--- src/rtl/systolic_array_driver.sv ---
// Host-side sequencer for a weight-stationary systolic array: fetches the weight and input
// matrices from word-addressed memory, runs the load/enable handshake, waits for the array
// to finish (bounded by a timeout) and writes the result matrix back to memory.
module systolic_array_driver #(
    parameter int unsigned SIZE         = 4,
    parameter int unsigned DATA_WIDTH   = 16,
    parameter int unsigned RESULT_WIDTH = 32,
    parameter int unsigned ADDR_WIDTH   = 16,
    parameter int unsigned TIMEOUT      = 64
) (
    input  logic                                          clk,
    input  logic                                          reset,
    input  logic                                          start,
    input  logic [ADDR_WIDTH-1:0]                         w_base,
    input  logic [ADDR_WIDTH-1:0]                         x_base,
    input  logic [ADDR_WIDTH-1:0]                         y_base,
    output logic                                          busy,
    output logic                                          finish,
    output logic                                          err,
    output logic                                          mem_rd_en,
    output logic                                          mem_wr_en,
    output logic [ADDR_WIDTH-1:0]                         mem_addr,
    input  logic [DATA_WIDTH-1:0]                         mem_rdata,
    output logic [RESULT_WIDTH-1:0]                       mem_wdata,
    output logic                                          sa_load_weights,
    output logic                                          sa_enable,
    output logic [SIZE-1:0][SIZE-1:0][DATA_WIDTH-1:0]     sa_weight_data,
    output logic [SIZE-1:0][SIZE-1:0][DATA_WIDTH-1:0]     sa_input_data,
    input  logic [SIZE-1:0][SIZE-1:0][RESULT_WIDTH-1:0]   sa_output_data,
    input  logic                                          sa_done
);

    localparam int unsigned NumElem = SIZE * SIZE;
    localparam int unsigned CntW    = $clog2(NumElem + 1);
    localparam int unsigned IdxW    = (NumElem > 1) ? $clog2(NumElem) : 1;
    localparam int unsigned RunW    = $clog2(TIMEOUT + 1);

    // Read phases run one extra cycle to collect the final word; writes do not.
    localparam logic [CntW-1:0] CntLastRd = CntW'(NumElem);
    localparam logic [CntW-1:0] CntLastWr = CntW'(NumElem - 1);
    localparam logic [RunW-1:0] RunLast   = RunW'(TIMEOUT - 1);

    typedef enum logic [3:0] {
        StIdle,
        StRdW,
        StRdX,
        StLoadW,
        StGap,
        StRun,
        StWr,
        StFinish,
        StErr
    } state_e;

    state_e state_q, state_d;

    logic [CntW-1:0]       cnt_q, cnt_d;
    logic [RunW-1:0]       run_cnt_q, run_cnt_d;
    logic [ADDR_WIDTH-1:0] w_base_q, w_base_d;
    logic [ADDR_WIDTH-1:0] x_base_q, x_base_d;
    logic [ADDR_WIDTH-1:0] y_base_q, y_base_d;
    logic                  err_q, err_d;

    // Flat row-major storage; bit layout is identical to the [SIZE][SIZE] port view.
    logic [NumElem-1:0][DATA_WIDTH-1:0]   weight_q, weight_d;
    logic [NumElem-1:0][DATA_WIDTH-1:0]   input_q, input_d;
    logic [NumElem-1:0][RESULT_WIDTH-1:0] result_q, result_d;

    // Read data lags the request by one cycle, so it lands in element cnt-1.
    logic [CntW-1:0] cnt_m1;
    logic [IdxW-1:0] rd_idx;
    logic [IdxW-1:0] wr_idx;

    assign cnt_m1 = cnt_q - CntW'(1);
    assign rd_idx = cnt_m1[IdxW-1:0];
    assign wr_idx = cnt_q[IdxW-1:0];

    assign sa_weight_data = weight_q;
    assign sa_input_data  = input_q;
    assign err            = err_q;

    // State register.
    always_ff @(posedge clk or posedge reset) begin
        if (reset) begin
            state_q <= StIdle;
        end else begin
            state_q <= state_d;
        end
    end

    // Next-state logic.
    always_comb begin
        state_d = state_q;
        unique case (state_q)
            StIdle: begin
                if (start) begin
                    state_d = StRdW;
                end
            end
            StRdW: begin
                if (cnt_q == CntLastRd) begin
                    state_d = StRdX;
                end
            end
            StRdX: begin
                if (cnt_q == CntLastRd) begin
                    state_d = StLoadW;
                end
            end
            StLoadW:  state_d = StGap;
            StGap:    state_d = StRun;
            StRun: begin
                if (sa_done) begin
                    state_d = StWr;
                end else if (run_cnt_q == RunLast) begin
                    state_d = StErr;
                end
            end
            StWr: begin
                if (cnt_q == CntLastWr) begin
                    state_d = StFinish;
                end
            end
            StFinish: state_d = StIdle;
            StErr:    state_d = StIdle;
            default:  state_d = StIdle;
        endcase
    end

    // Per-state outputs: memory requests and array handshake.
    always_comb begin
        busy            = (state_q != StIdle);
        finish          = 1'b0;
        mem_rd_en       = 1'b0;
        mem_wr_en       = 1'b0;
        mem_addr        = '0;
        mem_wdata       = '0;
        sa_enable       = 1'b0;
        sa_load_weights = 1'b0;
        unique case (state_q)
            StRdW: begin
                if (cnt_q != CntLastRd) begin
                    mem_rd_en = 1'b1;
                    mem_addr  = w_base_q + ADDR_WIDTH'(cnt_q);
                end
            end
            StRdX: begin
                if (cnt_q != CntLastRd) begin
                    mem_rd_en = 1'b1;
                    mem_addr  = x_base_q + ADDR_WIDTH'(cnt_q);
                end
            end
            StLoadW: begin
                sa_enable       = 1'b1;
                sa_load_weights = 1'b1;
            end
            // Enable low here gives the array a clean rising edge to start computing.
            StGap: ;
            StRun: begin
                sa_enable = 1'b1;
            end
            StWr: begin
                mem_wr_en = 1'b1;
                mem_addr  = y_base_q + ADDR_WIDTH'(cnt_q);
                mem_wdata = result_q[wr_idx];
            end
            StFinish: begin
                finish = 1'b1;
            end
            StIdle, StErr: ;
            default: ;
        endcase
    end

    // Datapath registers: counters, latched bases, matrices and error flag.
    always_ff @(posedge clk or posedge reset) begin
        if (reset) begin
            cnt_q     <= '0;
            run_cnt_q <= '0;
            w_base_q  <= '0;
            x_base_q  <= '0;
            y_base_q  <= '0;
            err_q     <= 1'b0;
            weight_q  <= '0;
            input_q   <= '0;
            result_q  <= '0;
        end else begin
            cnt_q     <= cnt_d;
            run_cnt_q <= run_cnt_d;
            w_base_q  <= w_base_d;
            x_base_q  <= x_base_d;
            y_base_q  <= y_base_d;
            err_q     <= err_d;
            weight_q  <= weight_d;
            input_q   <= input_d;
            result_q  <= result_d;
        end
    end

    // Datapath next-state: capture read data, count phases, sample results.
    always_comb begin
        cnt_d     = cnt_q;
        run_cnt_d = run_cnt_q;
        w_base_d  = w_base_q;
        x_base_d  = x_base_q;
        y_base_d  = y_base_q;
        err_d     = err_q;
        weight_d  = weight_q;
        input_d   = input_q;
        result_d  = result_q;
        unique case (state_q)
            StIdle: begin
                cnt_d = '0;
                if (start) begin
                    w_base_d = w_base;
                    x_base_d = x_base;
                    y_base_d = y_base;
                    err_d    = 1'b0;
                end
            end
            StRdW: begin
                if (cnt_q != '0) begin
                    weight_d[rd_idx] = mem_rdata;
                end
                cnt_d = (cnt_q == CntLastRd) ? '0 : cnt_q + CntW'(1);
            end
            StRdX: begin
                if (cnt_q != '0) begin
                    input_d[rd_idx] = mem_rdata;
                end
                cnt_d = (cnt_q == CntLastRd) ? '0 : cnt_q + CntW'(1);
            end
            StGap: begin
                run_cnt_d = '0;
            end
            StRun: begin
                cnt_d = '0;
                if (sa_done) begin
                    result_d = sa_output_data;
                end else if (run_cnt_q == RunLast) begin
                    err_d = 1'b1;
                end else begin
                    run_cnt_d = run_cnt_q + RunW'(1);
                end
            end
            StWr: begin
                cnt_d = (cnt_q == CntLastWr) ? '0 : cnt_q + CntW'(1);
            end
            StLoadW, StFinish, StErr: ;
            default: ;
        endcase
    end

endmodule

--- config.mk ---
export PLATFORM = asap7
export DESIGN_NAME = systolic_array_driver
export DESIGN_NICKNAME = d
export VERILOG_FILES = /design/src/rtl/systolic_array_driver.sv
export SDC_FILE = /design/constraint.sdc
export NUM_CORES = 2
export LEC_CHECK = 0
export BUFFER_PORTS_ARGS = -buffer_cell BUFx2_ASAP7_75t_R
export CORE_MARGIN = 1
export CORE_UTILIZATION = 45
export CORNER = BC
export DETAILED_ROUTE_END_ITERATION = 10
export PLACE_DENSITY = 0.79
export SETUP_SLACK_MARGIN = 40.0
export SYNTH_ARGS = -nofsm -noshare
export SYNTH_HDL_FRONTEND = slang
export SYNTH_SLANG_ARGS = --single-unit
--- constraint.sdc ---
# times in ps, capacitances in fF
create_clock -name clk -period 2190 [get_ports clk]
set_clock_uncertainty 20 [all_clocks]
set_input_delay 109.5 -clock clk [delete_from_list [all_inputs] [get_ports clk]]
set_output_delay 109.5 -clock clk [all_outputs]
set_load 1 [all_outputs]
--- asap7_excerpts/config.mk ---
# From asap7/config.mk (excerpt)
# A value set with ?= is a default, which the design's own settings replace.
export DONT_USE_CELLS          = *x1p*_ASAP7* *xp*_ASAP7*
export DONT_USE_CELLS          += SDF* ICG*
export MIN_ROUTING_LAYER       ?= M2
export MIN_CLK_ROUTING_LAYER   ?= M4
export MAX_ROUTING_LAYER       ?= M7
--- asap7_excerpts/tech.lef ---
# From asap7/lef/asap7_tech_1x_201209.lef (excerpt)
LAYER M2
  TYPE ROUTING ;
  DIRECTION HORIZONTAL ;
  WIDTH 0.018 ;
  PITCH 0.045 0.036 ;
END M2
LAYER M3
  TYPE ROUTING ;
  DIRECTION VERTICAL ;
  PITCH 0.036 ;
  WIDTH 0.018 ;
END M3
LAYER M4
  TYPE ROUTING ;
  DIRECTION HORIZONTAL ;
  PITCH 0.048 ;
  WIDTH 0.024 ;
END M4
LAYER M5
  TYPE ROUTING ;
  DIRECTION VERTICAL ;
  PITCH 0.048 ;
  WIDTH 0.024 ;
END M5
LAYER M6
  TYPE ROUTING ;
  DIRECTION HORIZONTAL ;
  PITCH 0.064 ;
  WIDTH 0.032 ;
END M6
LAYER M7
  TYPE ROUTING ;
  DIRECTION VERTICAL ;
  PITCH 0.064 ;
  WIDTH 0.032 ;
  TYPE ROUTING ;
  DIRECTION VERTICAL ;
END M7
# From asap7/lef/asap7sc7p5t_28_R_1x_220121a.lef (excerpt)
SITE asap7sc7p5t
  CLASS CORE ;
  SIZE 0.054 BY 0.270 ;
END asap7sc7p5t
--- asap7_excerpts/setRC.tcl ---
# From asap7/setRC.tcl (excerpt)
# kohm/um and fF/um, for estimates until the routed wires are extracted.
set_layer_rc -layer M2 -resistance 4.62311E-02 -capacitance 1.84542E-01
set_layer_rc -layer M3 -resistance 3.63251E-02 -capacitance 1.53955E-01
set_layer_rc -layer M4 -resistance 2.03083E-02 -capacitance 1.89434E-01
set_layer_rc -layer M5 -resistance 1.93005E-02 -capacitance 1.71593E-01
set_layer_rc -layer M6 -resistance 1.18619E-02 -capacitance 1.76146E-01
set_layer_rc -layer M7 -resistance 1.25311E-02 -capacitance 1.47030E-01
set_wire_rc -signal -resistance 3.23151E-02 -capacitance 1.73323E-01
set_wire_rc -clock -resistance 5.13971E-02 -capacitance 1.44549E-01
--- asap7_excerpts/cells.lib ---
/* Excerpt of the cell library that the flow read, with its values unchanged. It holds, for a
   selection of cell families, the type with the most instances after synthesis. It also covers part
   of the worst setup path after layout. Delay tables are given for some arcs of that path, cut to
   the rows and columns near its slews and loads. Of an arc's conditions, only those that set its
   delay on the path are kept. Units and nominal conditions, the same in each file, are given once.
   Everything else is left out. */
/* asap7/lib/NLDM/asap7sc7p5t_INVBUF_RVT_FF_nldm_220122.lib.gz */
library (asap7sc7p5t_INVBUF_RVT_FF_nldm_211120) {
  delay_model : table_lookup;
  capacitive_load_unit (1,ff);
  leakage_power_unit : "1pW";
  time_unit : "1ps";
  voltage_unit : "1V";
  nom_temperature : 0;
  nom_voltage : 0.77;
  operating_conditions (PVT_0P77V_0C) {
    process : 1;
    temperature : 0;
    voltage : 0.77;
  }
  lu_table_template (delay_template_7x7_x1) {
    variable_1 : input_net_transition;
    variable_2 : total_output_net_capacitance;
  }
  cell (BUFx3_ASAP7_75t_R) {
    area : 0.08748;
    pin (Y) {
      direction : output;
      function : "A";
      timing () {
        related_pin : "A";
        timing_sense : positive_unate;
        timing_type : combinational;
        cell_fall (delay_template_7x7_x1) {
          index_1 ("20, 40, 80");
          index_2 ("11.52, 23.04, 46.08, 92.16");
          values ( \
            "26.0084, 35.091, 52.977, 88.6855", \
            "30.9357, 40.0614, 57.9568, 93.6266", \
            "37.8172, 47.0131, 64.9496, 100.498" \
          );
        }
      }
    }
    pin (A) {
      direction : input;
      capacitance : 0.693513;
    }
  }
}
/* asap7/lib/NLDM/asap7sc7p5t_OA_RVT_FF_nldm_211120.lib.gz */
library (asap7sc7p5t_OA_RVT_FF_nldm_211120) {
  lu_table_template (delay_template_7x7_x1) {
    variable_1 : input_net_transition;
    variable_2 : total_output_net_capacitance;
  }
  cell (OA211x2_ASAP7_75t_R) {
    area : 0.11664;
    pin (Y) {
      direction : output;
      function : "(A1 * B * C) + (A2 * B * C)";
      timing () {
        related_pin : "B";
        timing_sense : positive_unate;
        timing_type : combinational;
        when : "(A1 * A2 * C)";
        cell_fall (delay_template_7x7_x1) {
          index_1 ("10, 20");
          index_2 ("1.44, 2.88");
          values ( \
            "27.1545, 30.0301", \
            "30.2822, 33.1619" \
          );
        }
      }
    }
    pin (A1) {
      direction : input;
      capacitance : 0.541166;
    }
    pin (A2) {
      direction : input;
      capacitance : 0.570419;
    }
    pin (B) {
      direction : input;
      capacitance : 0.437017;
    }
    pin (C) {
      direction : input;
      capacitance : 0.447261;
    }
  }
  cell (OA21x2_ASAP7_75t_R) {
    area : 0.10206;
    leakage_power () {
      value : 118.393;
    }
    pin (Y) {
      direction : output;
      function : "(A1 * B) + (A2 * B)";
    }
    pin (A1) {
      direction : input;
      capacitance : 0.618357;
    }
    pin (A2) {
      direction : input;
      capacitance : 0.64849;
    }
    pin (B) {
      direction : input;
      capacitance : 0.636321;
    }
  }
}
/* asap7/lib/NLDM/asap7sc7p5t_SIMPLE_RVT_FF_nldm_211120.lib.gz */
library (asap7sc7p5t_SIMPLE_RVT_FF_nldm_250407) {
  lu_table_template (delay_template_7x7) {
    variable_1 : input_net_transition;
    variable_2 : total_output_net_capacitance;
  }
  cell (NAND2x1_ASAP7_75t_R) {
    area : 0.08748;
    cell_leakage_power : 73.0228;
    leakage_power () {
      value : 73.0228;
    }
    pin (Y) {
      direction : output;
      function : "(!A) + (!B)";
    }
    pin (A) {
      direction : input;
      capacitance : 1.07898;
    }
    pin (B) {
      direction : input;
      capacitance : 1.08055;
    }
  }
  cell (NAND2x2_ASAP7_75t_R) {
    area : 0.1458;
    pin (Y) {
      direction : output;
      function : "(!A) + (!B)";
      timing () {
        related_pin : "B";
        timing_sense : negative_unate;
        timing_type : combinational;
        cell_rise (delay_template_7x7) {
          index_1 ("40, 80, 160");
          index_2 ("23.04, 46.08, 92.16");
          values ( \
            "47.5638, 78.1597, 139.102", \
            "61.3501, 92.3147, 153.208", \
            "82.613, 119.963, 181.664" \
          );
        }
      }
    }
    pin (A) {
      direction : input;
      capacitance : 2.09909;
    }
    pin (B) {
      direction : input;
      capacitance : 2.22176;
    }
  }
  cell (NOR2x1_ASAP7_75t_R) {
    area : 0.08748;
    pin (Y) {
      direction : output;
      function : "(!A * !B)";
      timing () {
        related_pin : "B";
        timing_sense : negative_unate;
        timing_type : combinational;
        cell_fall (delay_template_7x7) {
          index_1 ("160, 320");
          index_2 ("0.72, 1.44, 2.88");
          values ( \
            "18.2503, 24.149, 33.5791", \
            "23.5388, 31.4111, 43.8414" \
          );
        }
      }
    }
    pin (A) {
      direction : input;
      capacitance : 1.08944;
    }
    pin (B) {
      direction : input;
      capacitance : 1.10419;
    }
  }
  cell (OR4x1_ASAP7_75t_R) {
    area : 0.10206;
    pin (Y) {
      direction : output;
      function : "(A) + (B) + (C) + (D)";
      timing () {
        related_pin : "C";
        timing_sense : positive_unate;
        timing_type : combinational;
        cell_fall (delay_template_7x7) {
          index_1 ("10, 20, 40, 80");
          index_2 ("0.72, 1.44, 2.88");
          values ( \
            "25.9044, 28.7735, 33.4832", \
            "27.6714, 30.5369, 35.2469", \
            "30.6466, 33.6204, 38.3894", \
            "35.292, 38.3431, 43.2666" \
          );
        }
      }
    }
    pin (A) {
      direction : input;
      capacitance : 0.65693;
    }
    pin (B) {
      direction : input;
      capacitance : 0.613645;
    }
    pin (C) {
      direction : input;
      capacitance : 0.612334;
    }
    pin (D) {
      direction : input;
      capacitance : 0.630443;
    }
  }
}
/* asap7/lib/NLDM/asap7sc7p5t_SEQ_RVT_FF_nldm_220123.lib */
library (asap7sc7p5t_SEQ_RVT_FF_nldm_220123) {
  lu_table_template (delay_template_7x7) {
    variable_1 : input_net_transition;
    variable_2 : total_output_net_capacitance;
  }
  cell (DFFASRHQNx1_ASAP7_75t_R) {
    area : 0.37908;
    leakage_power () {
      value : 190.671;
    }
    pin (QN) {
      direction : output;
      function : "IQN";
      timing () {
        related_pin : "CLK";
        timing_sense : non_unate;
        timing_type : rising_edge;
        cell_fall (delay_template_7x7) {
          index_1 ("10, 20");
          index_2 ("0.72, 1.44, 2.88");
          values ( \
            "38.0546, 41.9779, 48.2945", \
            "40.8568, 44.7739, 51.0991" \
          );
        }
      }
    }
    pin (CLK) {
      direction : input;
      capacitance : 0.503152;
    }
    pin (D) {
      direction : input;
      capacitance : 0.623429;
    }
    pin (RESETN) {
      direction : input;
      capacitance : 0.802909;
    }
    pin (SETN) {
      direction : input;
      capacitance : 1.16446;
    }
    ff (IQN,IQNN) {
      clear : "!SETN";
      clocked_on : "CLK";
      next_state : "!D";
      preset : "!RESETN";
    }
  }
}
# == Use of the excerpt's cells after synthesis ==
# synth_cells_by_type
lib_cell,n,area_um2
OA21x2,1202,122.676
DFFASRHQNx1,1089,412.818
NAND2x1,1032,90.279
OA211x2,70,8.165
NOR2x1,69,6.036
OR4x1,41,4.184
BUFx3,32,2.799
other types (26),1704,129.806
total,5239,776.764

# == Cell delays on the worst setup path of the routed design ==
# Extracted parasitics: loads include the wires, and delays are computed at the effective capacitance, not at the whole load.
# layout_path_start
kind,reg-to-output
launch_clk_at_ps,81.7
# layout_path_arcs
lib_cell,arc,edges,wire_delay_in_ps,input_transition_ps,fanout,load_fF,arc_delay_ps,out_arrival_ps
DFFASRHQNx1,CLK->QN,rise->fall,0.0,13.8,2,2.70,48.5,130.3
BUFx3,A->Y,fall->fall,0.1,26.2,32,30.85,37.4,167.8
BUFx6f,A->Y,fall->fall,12.6,70.7,36,34.22,28.8,209.2
BUFx16f,A->Y,fall->fall,30.8,100.3,97,89.71,37.3,277.3
NAND2x2,B->Y,fall->rise,49.1,157.0,36,50.12,113.0,439.4
NOR2x1,B->Y,rise->fall,40.0,220.1,1,0.77,20.7,500.1
OR4x1,C->Y,fall->fall,0.1,30.9,1,0.80,29.6,529.8
OA211x2,B->Y,fall->fall,0.1,11.7,1,0.96,26.7,556.6
OA21x2,A1->Y,fall->fall,0.1,12.0,1,0.66,17.1,573.9
BUFx2,A->Y,fall->fall,0.0,9.4,1,2.41,16.1,590.0
# layout_path_end
arrival_ps,590.6
required_time_ps,2060.5
setup_slack_ps,1469.9

==> run metrics <==
max-cap violation count 0; setup TNS 0 ps; synthesized area per cell 0.148 µm²; Adder-Cell Fraction of Synth Area 0.231%; Worst Setup SP cnt_q[1]$_DFFE_PP0P_; Slew Limit Fails 186; FF+latch area 413 µm²; sequential-to-total area share from yosys stat 53.1%; Worst setup EP type primary output; Final WS setup 1470 ps; num ports 1147; DRT Pass-1 Iters 7; measured slew at the worst slew-check pin 440 ps; setup repair bufs after CTS 0; fin nets 7757; M2 Use GR 31.6%; post-CTS resize count 0; H-tree levels 2; die height 43.5 µm; CTS tree built; complex-gate fraction of the synthesized area 22.3%; # port buffers 1146; Async S/R FF share, synth 100%; hold_sp sa_output_data[325]; Clock Root Buffer BUFx8; share of the synthesized area in the top cell type 53.1%; Overflow after GRT 0; WS Path Type flip-flop to primary output; via count 58.5k; Area Growth Syn to Fin 18.3%; Avg Vias per Cell 7.70; dpl hpwl 17300 µm; min Tclk post-route 720 ps; RR Startpoint cnt_q[1]$_DFFE_PP0P_; GRT Overall Usage 14.6%; cell taking the most area after synthesis DFFASRHQNx1; pwr dens 4010 mW/mm²; post-synthesis simple-gate area fraction 16.1%; Leakage Power 0.451 µW; Initial Utilization 45.3%; final antenna-violating net count 0; Setup-failing EPs final 0; initial drt markers 1729; Syn Std Cell Area 777 µm²; global-route wire length before repair 33700 µm; chip width 43.5 µm; RePlAce Congestion 0.608; multi-input logic area 308 µm²; Max FO, Critical Path 97; XOR/XNOR share of the synthesized area 0.847%; CTS buffer count 55; FP Rows 153; most common cell in the synthesized netlist OA21x2; Slew headroom -37.5%; Worst Setup Start Kind flip-flop; Cells after Synth 5239; status complete, but fails checks; layout cell share with drive strength beyond 1 38.5%; clk sinks 1089; most frequent cells after synthesis OA21x2 (1202), DFFASRHQNx1 (1089), NAND2x1 (1032), INVx1 (600), BUFx2 (375); hold_buf cts 0; Yosys cell types 33; n_diodes 0; die area 0.00190 mm²; Reg clk slew, reported paths 22 ps; pre-CTS setup slack 1594 ps; DRC viols 0; top post-synthesis cells by area DFFASRHQNx1 (53%), OA21x2 (16%), NAND2x1 (12%), BUFx2 (3.5%), INVx1 (3.4%); fmax 1390 MHz; Peak VDD IR 1.21 mV; Yosys Warn Count 1; M3 GRT Util 29.6%; fin crit share 32.9%; worst skew pair latency 83 ps; CP arrival 591 ps; drt wl/cell 3.16 µm; M4 usage 6.36%; fillers 8246; worst path required time 2061 ps; Hold Path Class input port to flip-flop; largest net degree at the start of global routing 135; GRT Max-Usage Layer M2; Final Hold Viols 0; drt total wl 24000 µm; CTS max path bufs 3; Core Area 0.00171 mm²; Synth Flop Type DFFASRHQNx1; FF+latch count, synth 1089; number of global-route vias before repair 51.2k; failing checks slew limit; largest family of logic cells by synthesized area compound AO/OA/AOI/OAI gates; RSZ-0062 raised after global routing no
final timing paths:
path | end | slack, ps | cells after the start
setup reg to reg | sa_weight_data[201]$_DFFE_PP0P_ | 1629 | 6
max in group asynchronous | result_q[58]$_DFFE_PP0P_ | 1759 | 4
setup / recovery | mem_wdata[5] | 1470 | 9
hold / removal | result_q[325]$_DFFE_PP0P_ | 12 | 2
hold reg to reg | run_cnt_q[6]$_DFFE_PP0P_ | 22 | 1
min in group asynchronous | result_q[6]$_DFFE_PP0P_ | 12 | 2
flip-flops by register name, indices dropped and copies added, names as in the netlist:
signal,count
sa_input_data,256
y_base_q,16
cnt_q,5
result_q,512
x_base_q,16
sa_weight_data,256
run_cnt_q,7
state_q,4
err,1
w_base_q,16
area by class of cell:
| class | instances | area share, % |
|---|---|---|
| Tap cell | 383 | 1.22 |
| Timing Repair Buffer | 1199 | 9.81 |
| Tie cell | 1089 | 5.18 |
| Sequential cell | 1089 | 44.9 |
| Clock inverter | 16 | 0.240 |
| Multi-Input combinational cell | 3140 | 33.5 |
| Clock buffer | 81 | 2.29 |
| Inverter | 600 | 2.87 |
cells by family (layout without fill, tap and decap cells):
kind of cell,count (synthesis),count (layout)
flip-flops,1089,1089
AND/OR/NAND/NOR,1422,1422
AO/OA/AOI/OAI,1665,1665
XOR/XNOR,41,41
other,1,1089
buffers and inverters,1009,1896
adder cells (fa/ha/maj),12,12
metal layers:
layer  routed length, µm  part of all wire [%]
M7                    18                 0.075
M6                     5                 0.021
M5                  1260                   5.2
M4                  4260                    18
M3                 11600                    48
M2                  6910                    29
worst max-delay path, cell delays in order, from the launching register on:
cell	delay (ps)
DFFASRHQNx1	49
BUFx3	37
BUFx6f	29
BUFx16f	37
NAND2x2	113
NOR2x1	21
OR4x1	30
OA211x2	27
OA21x2	17
BUFx2	16
layout by cell type (no fill, tap or decap), drive strengths merged, types with 48 or more instances in the layout:
cell type	instances
INV	613
TIEHI	1089
OR3	78
OR2	48
AND2	93
AO21	189
OA211	70
NAND2	1032
OAI21	128
NOR2	69
BUF	1280
OA21	1202
DFFASRHQN	1089
AND3	49
power breakdown:
group          internal (µW)  switching (µW)
Combinational            942             811
Clock                    277             270
Sequential              1130             251
Total                   2350            1330
through the flow:
step / cell area [µm²] / cells / utilization (%) / hold WS, ps / power [µW]
2_1_floorplan: 824 / 6327 / - / 20.1 / 2740
3_3_place_gp: 894 / 7496 / 52.2 / 21.3 / 3110
3_5_place_dp: 895 / 7497 / 52.2 / 22.0 / 3120
4_1_cts: 918 / 7594 / 53.6 / 0.934 / 3660
5_1_grt: 919 / 7597 / 53.6 / 4.94 / 3770
6_report: 919 / 7597 / 53.6 / 12.0 / 3680
(Power assumes the default switching activity.)
